==> src/rtl/signal_pkg.sv <==
// signal_pkg
// Shared types and constants for the signal_engine trading decision block.
//   state_t   : decision FSM states (warmup, flat, long)
//   SIDE_BUY  : order_side value for a buy order
//   SIDE_SELL : order_side value for a sell order
package signal_pkg;

    typedef enum logic [1:0] {
        ST_WARMUP = 2'd0,
        ST_FLAT   = 2'd1,
        ST_LONG   = 2'd2
    } state_t;

    localparam logic SIDE_BUY  = 1'b1;
    localparam logic SIDE_SELL = 1'b0;

endpackage

==> src/rtl/cross_detect.sv <==
// cross_detect
// Tracks whether the fast SMA was above the slow SMA on the previous accepted
// sample and flags crossovers on the current accepted sample.
// Ports:
//   clk, rst      : clock, asynchronous active-low reset
//   accept        : strobe, a sample is consumed this cycle
//   data_5        : fast SMA (unsigned)
//   data_50       : slow SMA (unsigned)
//   golden        : fast crosses above slow on this accepted sample
//   death         : fast crosses to or below slow on this accepted sample
module cross_detect (
    input  logic       clk,
    input  logic       rst,
    input  logic       accept,
    input  logic [7:0] data_5,
    input  logic [7:0] data_50,
    output logic       golden,
    output logic       death
);

    logic gt;
    logic prev_gt;

    // Equality counts as "not above".
    assign gt = (data_5 > data_50);

    always_ff @(posedge clk or negedge rst) begin
        if (!rst) begin
            prev_gt <= 1'b0;
        end else if (accept) begin
            prev_gt <= gt;
        end
    end

    assign golden = accept && !prev_gt && gt;
    assign death  = accept && prev_gt && !gt;

endmodule

==> src/rtl/signal_engine.sv <==
// signal_engine
// SMA crossover trading decision engine. After a warmup period it buys on a
// golden cross (volatility permitting) and sells on a death cross, with a
// cooldown between orders, and presents each order on a valid/ready port.
// Ports:
//   clk, rst       : clock, asynchronous active-low reset
//   enable         : sample qualifier
//   data_valid     : preprocessor outputs are valid
//   data_5/data_50 : fast / slow SMA, unsigned
//   sqr_mean       : volatility proxy, unsigned
//   current_data   : latest price, captured as order_price
//   order_valid    : an order is pending
//   order_ready    : downstream accepts the order
//   order_side     : 1 = buy, 0 = sell
//   order_price    : price at the deciding sample
//   position       : 1 = long
//   drop_count     : decisions suppressed by backpressure, saturating
//   fsm_state      : current FSM state (debug observation)
//
// Order handshake: order_valid/order_side/order_price come from registers.
// A transfer happens on a rising edge where order_valid && order_ready.
// While order_valid && !order_ready the payload is held unchanged. A new
// order may load whenever the slot is empty or is being emptied on the same
// edge, so orders can go out back to back. A decision that finds the slot
// full is dropped entirely (no state change, no cooldown) and counted.
module signal_engine
    import signal_pkg::*;
#(
    parameter int          WARMUP    = 200,
    parameter int          COOLDOWN  = 8,
    parameter logic [15:0] VOL_LIMIT = 16'd40000
) (
    input  logic        clk,
    input  logic        rst,
    input  logic        enable,
    input  logic        data_valid,
    input  logic [7:0]  data_5,
    input  logic [7:0]  data_50,
    input  logic [15:0] sqr_mean,
    input  logic [7:0]  current_data,
    output logic        order_valid,
    input  logic        order_ready,
    output logic        order_side,
    output logic [7:0]  order_price,
    output logic        position,
    output logic [7:0]  drop_count,
    output logic [1:0]  fsm_state
);

    localparam int WW = (WARMUP > 0)   ? $clog2(WARMUP + 1)   : 1;
    localparam int CW = (COOLDOWN > 0) ? $clog2(COOLDOWN + 1) : 1;

    state_t          state;
    logic [WW-1:0]   warm_cnt;
    logic [CW-1:0]   cooldown;

    logic accept;
    logic golden;
    logic death;
    logic cd_zero;
    logic want_buy;
    logic want_sell;
    logic decision;
    logic slot_free;

    assign accept = enable && data_valid;

    cross_detect u_cross (
        .clk     (clk),
        .rst     (rst),
        .accept  (accept),
        .data_5  (data_5),
        .data_50 (data_50),
        .golden  (golden),
        .death   (death)
    );

    assign cd_zero   = (cooldown == '0);
    // Entries are volatility gated; exits never are.
    assign want_buy  = (state == ST_FLAT) && golden && cd_zero && (sqr_mean <= VOL_LIMIT);
    assign want_sell = (state == ST_LONG) && death && cd_zero;
    assign decision  = want_buy || want_sell;
    assign slot_free = !order_valid || order_ready;

    assign fsm_state = state;

    always_ff @(posedge clk or negedge rst) begin
        if (!rst) begin
            state       <= ST_WARMUP;
            warm_cnt    <= '0;
            cooldown    <= '0;
            drop_count  <= 8'd0;
            order_valid <= 1'b0;
            order_side  <= 1'b0;
            order_price <= 8'd0;
            position    <= 1'b0;
        end else begin
            if (order_valid && order_ready) begin
                order_valid <= 1'b0;
            end

            if (accept) begin
                if (!cd_zero) begin
                    cooldown <= cooldown - CW'(1);
                end

                case (state)
                    ST_WARMUP: begin
                        warm_cnt <= warm_cnt + WW'(1);
                        // Last warmup sample: leave warmup, never trade on it.
                        if (warm_cnt == WW'(WARMUP - 1)) begin
                            state <= ST_FLAT;
                        end
                    end
                    ST_FLAT, ST_LONG: begin
                        if (decision) begin
                            if (slot_free) begin
                                order_valid <= 1'b1;
                                order_side  <= want_buy ? SIDE_BUY : SIDE_SELL;
                                order_price <= current_data;
                                cooldown    <= CW'(COOLDOWN);
                                state       <= want_buy ? ST_LONG : ST_FLAT;
                                position    <= want_buy;
                            end else if (drop_count != 8'hFF) begin
                                drop_count <= drop_count + 8'd1;
                            end
                        end
                    end
                    default: begin
                        state    <= ST_WARMUP;
                        position <= 1'b0;
                    end
                endcase
            end
        end
    end

endmodule

==> config.mk <==
export PLATFORM = ihp-sg13g2
export DESIGN_NAME = signal_engine
export DESIGN_NICKNAME = d
export VERILOG_FILES = /design/src/rtl/signal_pkg.sv /design/src/rtl/cross_detect.sv /design/src/rtl/signal_engine.sv
export SDC_FILE = /design/constraint.sdc
export NUM_CORES = 1
export LEC_CHECK = 0
export BUFFER_PORTS_ARGS = -buffer_cell sg13g2_buf_2
export CORE_UTILIZATION = 45
export DETAILED_ROUTE_END_ITERATION = 16
export GPL_TIMING_DRIVEN = 0
export HOLD_SLACK_MARGIN = 0.02
export PLACE_DENSITY_LB_ADDON = 0.15
export SYNTH_ARGS = -nofsm -noshare
export SYNTH_HDL_FRONTEND = slang
export SYNTH_SLANG_ARGS = --single-unit
==> constraint.sdc <==
create_clock -name clk -period 2.25 [get_ports clk]
set_clock_uncertainty 0.05 [all_clocks]
set_input_delay 0.225 -clock clk [delete_from_list [all_inputs] [get_ports clk]]
set_output_delay 0.225 -clock clk [all_outputs]
set_load 0.02 [all_outputs]
**Yosys cells after proc, flatten, opt, wreduce, memory -nomap -nowiden**

Cells that the tools add are included.

- Register bits after elaboration: 34
- Output and inout port bits: 21
- Word-level logic and storage cells: 65

- Add/sub/neg operators: 3
- Magnitude comparators: 2
- Equal/unequal tests: 7
- Muxes and demuxes: 18
- Bitwise logic cells: 2
- Reductions and logical operators: 24

Operators by type and width:

| cell | number |
|---|---|
| adder 8 x 1 -> 8 bit (second input constant) | 2 |
| <= comparator 16 bit (second input constant) | 1 |
| 2-to-1 mux 4 bit | 4 |
| AND reduction 4 bit | 3 |
| logical AND 1 bit | 11 |
| == test 8 bit (second input constant) | 1 |
| greater-than comparator 8 bit | 1 |
| 2-to-1 mux 1 bit | 8 |
| 2-to-1 mux 2 bit | 4 |
| inequality test 8 bit (second input constant) | 1 |
| inequality test 2 bit (second input constant) | 3 |
| AND reduction 5 bit | 1 |
| logical NOT 4 bit | 1 |
| case mux 2 bit (2 select lines) | 1 |
| subtractor 4 x 1 -> 4 bit (second input constant) | 1 |
| logical NOT 1 bit | 3 |
| == test 2 x 1 -> 1 bit (second input constant) | 1 |
| == test 2 bit (second input constant) | 1 |
| logical NOT 2 bit | 1 |
| logical OR 1 bit | 2 |
| NOT 1 bit | 2 |
| case mux 1 bit (2 select lines) | 1 |
| AND reduction 2 bit | 1 |
| OR reduction 2 bit | 1 |

**Depth between registers and ports, before layout**

Gate-level depths: netlist (run 1).

- Word-level depth: 10
- Mapped depth: 9

**By module**

From an unflattened synthesis (run 1), not the netlist that was laid out.

- Cells, all modules: 191
- Area, all modules: 3316.7 µm²

By module, submodules not included:

| module | times used | cells an instance | area each (µm²) | sequential area each (µm²) |
|---|---|---|---|---|
| signal_engine | 1 | 147 | 2830.5 | 1616.6 |
| cross_detect | 1 | 44 | 486.2 | 49.0 |

**Worst setup path after synthesis (run 1)**

Ideal clock, no wire load.

- Path type: input to register
- Start point: input data_5[0]
- End point: register drop_count[1]
- Library setup time: 0.125 ns
- Arrival: 1.267 ns
- Required time: 2.075 ns
- Slack: 0.808 ns
- Cell stages on the path: 8
- Path through: nand2b_1 -> a221oi_1 -> a21oi_1 -> a221oi_1 -> or3_2 -> buf_8 -> nand4_1 -> xnor2_1

- Word-level cells in the longest chain between the ends: 7
- Elaborated cells between the ends (all ways): 11

Ends and longest elaborated chain:

| item | line | text |
|---|---|---|
| from (decl) | signal_engine.sv:37 | `input logic [7:0] data_5,` |
| greater-than comparator 8 bit (*) | cross_detect.sv:25 | `assign gt = (data_5 > data_50);` |
| logical AND 1 bit or logical NOT 1 bit (tied branches) | cross_detect.sv:35, cross_detect.sv:36 |  |
| logical AND 1 bit, on equally long branches | signal_engine.sv:80, cross_detect.sv:36 |  |
| logical AND 1 bit, on equally long branches (2 in series) | signal_engine.sv:80, signal_engine.sv:81 |  |
| logical OR 1 bit (*) | signal_engine.sv:82 | `assign decision = want_buy \|\| want_sell;` |
| AND reduction 5 bit (no line) (*) | -- |  |
| to (signal assigned) | signal_engine.sv:125 | `drop_count <= drop_count + 8'd1;` |
| to (decl) | signal_engine.sv:46 | `output logic [7:0] drop_count,` |

Mark *: on every way between the ends. The rest lies on a longest branch, timed or not.
A chain may end at the register's enable or synchronous reset.

**Worst setup path in the final report (run 1)**

- Start point: register cooldown[0]
- End point: register order_price[5]

- Word-level cells in the longest chain between the ends: 5
- Elaborated cells between the ends (all ways): 6

Ends and longest elaborated chain:

| item | line | text |
|---|---|---|
| from (decl) | signal_engine.sv:55 | `logic [CW-1:0] cooldown;` |
| from (signal assigned) | signal_engine.sv:104 | `cooldown <= cooldown - CW'(1);` |
| from (signal assigned) | signal_engine.sv:121 | `cooldown <= CW'(COOLDOWN);` |
| logical NOT 4 bit (*) | signal_engine.sv:78 | `assign cd_zero = (cooldown == '0);` |
| logical AND 1 bit (2 in series) | signal_engine.sv:80 | `assign want_buy = (state == ST_FLAT) && golden && cd_zero && (sqr_mean <= VOL_LIMIT);` |
| logical OR 1 bit (*) | signal_engine.sv:82 |  |
| AND reduction 4 bit (no line) (*) | -- |  |
| to (signal assigned) | signal_engine.sv:120 | `order_price <= current_data;` |
| to (decl) | signal_engine.sv:44 | `output logic [7:0] order_price,` |

Marked as above.

==> out/results.ini, run 1 <==
[run_status]
status=finished clean

[placed_design]
portBuffers=65
place_congestion=0.486
dp_hpwl_mm=4.79
place_ws_ns=0.356

[grt]
grt.overflow.total=0
antenna_found_initial=0
grt_pass1_wl_mm=9.57
grt_pass1_vias=1574
grt_use_total_pct=6.12
grt_start_max_net_pins=9

[timing]
relSlewSlack_pct=85.3
timing.final.crit_period_ns=1.77
slew_violations=0
worstMarginPinSlew_ns=0.369
drv_fanout=0
hold_violations=0
period_share_pct=78.6
grt_setup_unrepaired=no
max_clock_freq_mhz=565
setup_viol_count_final=0
setup_slack_ns=0.481
fin_setup_tns_ns=0

[power]
peakVddDrop_v=0.00263
powerDensity_mw_per_mm2=452
power_mw=1.80
p_leak_nw=191

[die]
die_area_mm2=0.0142
rows=21
design.portCount=66
start_util_pct=47.9
tap_cells=0
coreArea_mm2=0.00663
die_h_um=119
die_w_um=119

[setup_path]
path_class=reg2reg
cp-end-kind=flop
arrival_ns=1.82
r2r_slack_ns=0.48
reg2reg_depth=10
r2r-end=order_price[5]
cp_max_fo=8
cp.required_ns=2.30
r2r-start=cooldown[0]
cp-start-kind=flop

[finish]
register_area_mm2=0.00167
syn_to_final_growth_pct=25.1
final_layout_size_suffix_gt1_share_pct=30.5
nets=300
n_antenna_cell=0
n_fill_cell=342
multi_input_area_mm2=0.00139

[cts]
cts_tree=built
clock-root-buffer=buf_4
ctsHoldBuffers=0
cts_resized=0
clkSinkCount=34
numCtsBuffers=9
clock_latency_ns=0.22
post-cts-setup-buffers=0
cts_max_level=3
clk_pin_slew_ns=0.04
cts.path.max_buffers=2

[logic_synthesis]
yosys_warnings=1
synth_area_mm2=0.00318
synth_nets=218
synthCells=173
synth_area_per_cell_um2=18.4
yosysSeqAreaShare_pct=52.4
ys_ff_latch=34
ys_types=28

[worst_hold_path]
hold-path-endpoint=order_price[6]
hp-start=current_data[6]
hold_depth=2
min_path_type=in2reg

[routing]
routed_via_density=5.62
finalWirelength_mm=5.99
drc_errors=0
drtPass1Iterations=4
routedWlPerCell_um=23.1
drt_iter0_drc=51
final_antenna_net_count=0
via_count=1456

[flow_run]
drv_cap=0

-- Yosys cell counts --
cell      count  area share [%]
dfrbpq_1     34              52
xnor2_1      13             5.9
o21ai_1      11             3.1
inv_1        10             1.7
and2_1        9             2.6
nand4_1       9             3.1
nor2_1        9             2.1
mux2_1        8             4.6
nand2_1       8             1.8
xor2_1        8             3.7
nand2b_1      6             1.7
nor3_1        6             1.7
a21o_1        5             2.0
a221oi_1      5             2.3
a21oi_1       4             1.1
nand3_1       4             1.1
nor2b_1       4             1.1
nor4_1        4             1.4
a22oi_1       3             1.0
buf_1         3            0.68
buf_8         2             1.5
or3_2         2            0.91
and3_1        1            0.40
and4_1        1            0.46
nand2_2       1            0.34
nand3b_1      1            0.40
or3_1         1            0.40
or4_1         1            0.46
-- flip-flops by register name, indices dropped and copies added (netlist names) --
register,count
position,1
order_valid,1
cooldown,4
warm_cnt,8
drop_count,8
u_cross.prev_gt,1
order_side,1
fsm_state,2
order_price,8
-- layout by cell type (no fill, tap or decap) --
master / instances
nand4_1: 9
or3_2: 2
a21o_1: 5
nand2b_1: 6
buf_8: 2
inv_1: 16
nor2b_1: 4
a221oi_1: 5
nand2_2: 1
buf_2: 65
nor3_1: 6
buf_4: 9
xnor2_1: 13
nand3b_1: 1
dfrbpq_1: 34
or4_1: 1
buf_1: 9
a22oi_1: 3
a21oi_1: 4
and3_1: 1
nor2_1: 9
or3_1: 1
nand3_1: 4
mux2_1: 8
o21ai_1: 11
and2_1: 9
and4_1: 1
nand2_1: 8
xor2_1: 8
nor4_1: 4
-- logic make-up after synthesis --
logic type,count (synthesis),share of synthesized area (%)
simple gates,67,20.0
flops,34,52.4
compound gates,28,9.59
xor+xnor,21,9.59
buf+inv,15,3.88
mux,8,4.57
-- where the power goes --
part           total, mW  switching, mW  internal [mW]
registers           1.11         0.0719           1.04
logic              0.380          0.186          0.194
clock network      0.302          0.148          0.154
-- worst max path at each step --
stage                endpoint   startpoint
3_3_place_gp   order_price[5]    data_5[0]
2_1_floorplan   drop_count[1]    data_5[0]
4_1_cts        order_price[3]  cooldown[0]
3_5_place_dp   order_price[5]    data_5[0]
6_report       order_price[5]  cooldown[0]
5_1_grt        order_price[3]  cooldown[0]
-- per-layer routing --
layer | GRT usage, % | vias to the layer above | wire [um]
Metal2 | 15.1 | 641 | 3420
Metal4 | 0 | 0 | 31
Metal3 | 9.94 | 8 | 2540
Metal5 | 0 | - | 0
Metal1 | - | 807 | -
-- per-stage QoR --
stage	util [%]	area (um2)	hold slack, ns	cells
final	60.0	3980	0.142	259
after global routing	60.0	3980	0.128	259
after CTS	60.0	3980	0.133	259
after detailed placement	57.5	3810	0.220	244
after global placement	56.8	3770	0.218	238
after floorplan	-	3180	0.205	173
-- cell type report --
class / count / share of cell area (%)
Clock inverter: 6 / 0.822
Buffer: 5 / 1.73
Multi-Input combinational cell: 124 / 35.0
Clock buffer: 9 / 3.29
Timing Repair Buffer: 71 / 15.9
Sequential cell: 34 / 41.9
Inverter: 10 / 1.37
-- critical path: stages, from the launching register on --
cell and delay [ns]:
dfrbpq_1 0.18, nand3b_1 0.09, buf_1 0.13, or4_1 0.22, a221oi_1 0.12, nand2b_1 0.11
or3_2 0.20, nand2_2 0.06, buf_8 0.08, buf_1 0.19, mux2_1 0.21
No activity file was read; power rests on OpenSTA's default activity.
==> run 2, diff against run 1 <==
--- a/config.mk
+++ b/config.mk
@@ -5,6 +5,7 @@
 export SDC_FILE = /design/constraint.sdc
 export NUM_CORES = 1
 export LEC_CHECK = 0
+export ABC_AREA = 1
 export BUFFER_PORTS_ARGS = -buffer_cell sg13g2_buf_2
 export CORE_UTILIZATION = 45
 export DETAILED_ROUTE_END_ITERATION = 16
==> constraint.sdc (replaced) <==
create_clock -name clk -period 1.55 [get_ports clk]
set_clock_uncertainty 0.05 [all_clocks]
set_input_delay 0.155 -clock clk [delete_from_list [all_inputs] [get_ports clk]]
set_output_delay 0.155 -clock clk [all_outputs]
set_load 0.02 [all_outputs]
==> run 2 against run 1 <==
Net effect:
- worst hold slack worse by 0.066 ns
- global-route usage about the same
- cell area is 4.7% higher
- sequential share of layout area is 1.8 points lower
- clock power up 44%
- count of clock-buffer cells in the layout unchanged
- critical path type unchanged
- core utilization is 0.72 points lower
==> out/results.ini, run 2 <==
[finish]
final_area_mm2=0.00416  ; +4.7%
syn_to_final_growth_pct=28.4
final_layout_size_suffix_gt1_share_pct=32.3  ; +1.8 points
final_cell_mix=buf_2 (67), nand2_1 (36), inv_1 (33), dfrbpq_1 (32), nor2_1 (23)
n_antenna_cell=0  ; unchanged
reg_top3=drop_count x8, order_price x8, warm_cnt x8
fin_util_pct=59.2  ; -0.72 points
nets=344  ; +15%
layout_commonest_cell=buf_2

[logic_synthesis]
synth_top_area_share_pct=51.4  ; -1.0 points
synth_most_common_cell=nand2_1
yosys_warnings=1  ; unchanged
ys.flop_type=dfrbpq_1
synth_area_per_cell_um2=15.7  ; -14%
yosys.area.top_type=dfrbpq_1
synth_nets=251  ; +15%
yosysSeqAreaShare_pct=51.4  ; -1.0 points
ys_ff_latch=34  ; unchanged
synth_area_mm2=0.00324  ; +2.0%
synthCells=206  ; +19%
synth_area_leaders=dfrbpq_1 (51%), nand2_1 (8.3%), xnor2_1 (6.3%), nor2_1 (5.8%), inv_1 (4.5%)
synth_common_cells=nand2_1 (37), dfrbpq_1 (34), inv_1 (27)
ys_types=22  ; -21%

[placed_design]
portBuffers=65  ; unchanged
post_dp_cell_area_mm2=0.00388  ; +1.7%
place_congestion=0.512  ; +5.3%
dp_hpwl_mm=5.02  ; +4.9%

[timing]
slew_violations=0  ; unchanged
drv_fanout=0  ; unchanged
fin_setup_tns_ns=0  ; unchanged
hold_violations=0  ; unchanged
whs_ns=0.0769  ; -0.0655 ns
grt_setup_unrepaired=yes
worstMarginPinSlew_ns=0.229  ; -0.140 ns
period_share_pct=96.5  ; +18 points
timing.final.crit_period_ns=1.50  ; -0.273 ns
relSlewSlack_pct=90.9  ; +5.6 points
max_clock_freq_mhz=668  ; +18%
setup_viol_count_final=0  ; unchanged

[routing]
finalWirelength_mm=6.35  ; +5.9%
route.metal4.wl_um=99  ; +220%
routedWlPerCell_um=20.9  ; -9.5%
drc_errors=0  ; unchanged
wl_metal2_mm=3.85  ; +12%
wl_metal3_mm=2.40  ; -5.4%
routed_via_density=5.15  ; -8.4%
final_antenna_net_count=0  ; unchanged
drtPass1Iterations=4  ; unchanged
drt_iter0_drc=61  ; +20%
via_count=1560  ; +7.1%

[cts]
clk_pin_slew_ns=0.04  ; about the same
clock-root-buffer=buf_4
clock_latency_ns=0.22  ; about the same
clkSinkCount=34  ; unchanged
numCtsBuffers=9  ; unchanged
ctsHoldBuffers=0  ; unchanged
cts_tree=built
cts_max_level=3  ; unchanged
cts.path.max_buffers=2  ; unchanged

[setup_path]
cp-start-kind=flop
r2r_slack_ns=0.05  ; -0.43 ns
arrival_ns=1.54  ; -0.28 ns
path_class=reg2reg
cp_max_fo=5  ; -3
max_stage_delay_ns=0.19  ; -0.03 ns
path_cells=nor3_2 > nand2_2 > nor2_2 > nand3_1 > a21oi_2 > nand2_2 > o21ai_1 > buf_2 > buf_2 > nand4_1 > xnor2_1
reg2reg_depth=11  ; +1
cp_slowest_cell=dfrbpq_2
r2r-end=drop_count[2]
cp-end-kind=flop
cp.required_ns=1.60  ; -0.70 ns
r2r-start=cooldown[1]

[grt]
grt_pass1_vias=1568  ; -0.38%
grt_use_total_pct=6.16  ; +0.047 points
grt_start_max_net_pins=9  ; unchanged
grt_pass1_wl_mm=9.68  ; +1.1%
antenna_found_initial=0  ; unchanged
grt.overflow.total=0  ; unchanged

[power]
powerDensity_mw_per_mm2=491  ; +8.8%
power_mw=2.05  ; +14%
p_leak_nw=201  ; +5.0%
peakVddDrop_v=0.00489  ; +86%

[die]
coreArea_mm2=0.00703  ; +6.0%
die_h_um=120  ; +0.71%
rows=22  ; +4.8%
start_util_pct=46.2  ; -1.8 points
die_w_um=120  ; +0.71%
tap_cells=0  ; unchanged
die_area_mm2=0.0144  ; +1.4%
design.portCount=66  ; unchanged

[run_status]
status=finished clean

[flow_run]
drv_cap=0  ; unchanged

[worst_hold_path]
min_path_type=in2async

==> run 2: cell types whose count changed in the layout (fill, tap and decap cells not counted), moves of 6 or more <==
cell,delta
and2_1,-9
nand3_1,+7
inv_1,+17
xor2_1,-6
nand2_1,+28
nor2_1,+14
nand2_2,+7
==> run 2: layout make-up <==
type / instances / area, um2
timing repair buffer: 82 / 724
inverter: 27 / 147
multi-input combinational: 144 / 1440
fill: 386 / 2860
buffer: 1 / 14.5
clock buffer: 9 / 131
sequential: 34 / 1670
clock inverter: 6 / 32.7
==> run 2: stage by stage <==
| stage | setup WS, ns | cells |
|---|---|---|
| finish | 0.0541 | 303 |
| global route | -0.0743 | 303 |
| CTS | 0.00415 | 293 |
| detailed placement | -0.261 | 277 |
| global placement | -0.0619 | 271 |
| floorplan | 0.221 | 206 |
==> run 2: logic make-up (layout without fill, tap and decap cells) <==
| kind of cell | Yosys count | count (layout) | share of synthesized area, % |
|---|---|---|---|
| compound gates | 14 | 14 | 4.25 |
| simple gates | 106 | 106 | 27.8 |
| mux | 8 | 8 | 4.48 |
| buf+inv | 28 | 125 | 4.98 |
| xor+xnor | 16 | 16 | 7.16 |
| flops | 34 | 34 | 51.4 |
==> run 2: how the worst max path moves through the flow <==
stage	cells after the start	endpoint	start
finish	11	drop_count[2]	cooldown[1]
global route	11	drop_count[2]	cooldown[1]
CTS	11	drop_count[3]	cooldown[0]
detailed placement	13	order_price[1]	data_valid
global placement	12	order_price[4]	data_valid
floorplan	11	order_price[0]	data_5[7]
==> run 2: power breakdown <==
part | total [mW] | internal, mW | switching [mW]
logic | 0.230 | 0.114 | 0.117
registers | 1.38 | 1.33 | 0.0511
clock network | 0.434 | 0.224 | 0.210
total | 2.05 | 1.67 | 0.378
==> run 2: worst max-delay path: cells and delay by family, from the launching register on <==
kind | cells | cell delay, ns
buffers and inverters | 2 | 0.24
XOR/XNOR | 1 | 0.12
flip-flops | 1 | 0.19
AND/OR/NAND/NOR | 6 | 0.62
AO/OA/AOI/OAI | 2 | 0.17
==> run 2: layer usage <==
layer,global-route usage [%],part of all wire [%]
Metal3,9.11,38
Metal5,0,0
Metal2,16.4,61
Metal4,0,1.6
==> run 2: timing repair <==
action / 4_1_cts / 5_1_grt
setup buffers: 1 / 10
resized for setup: 1 / 10
endpoints found under the setup margin: 8 / 21
pin swaps: 0 / 6
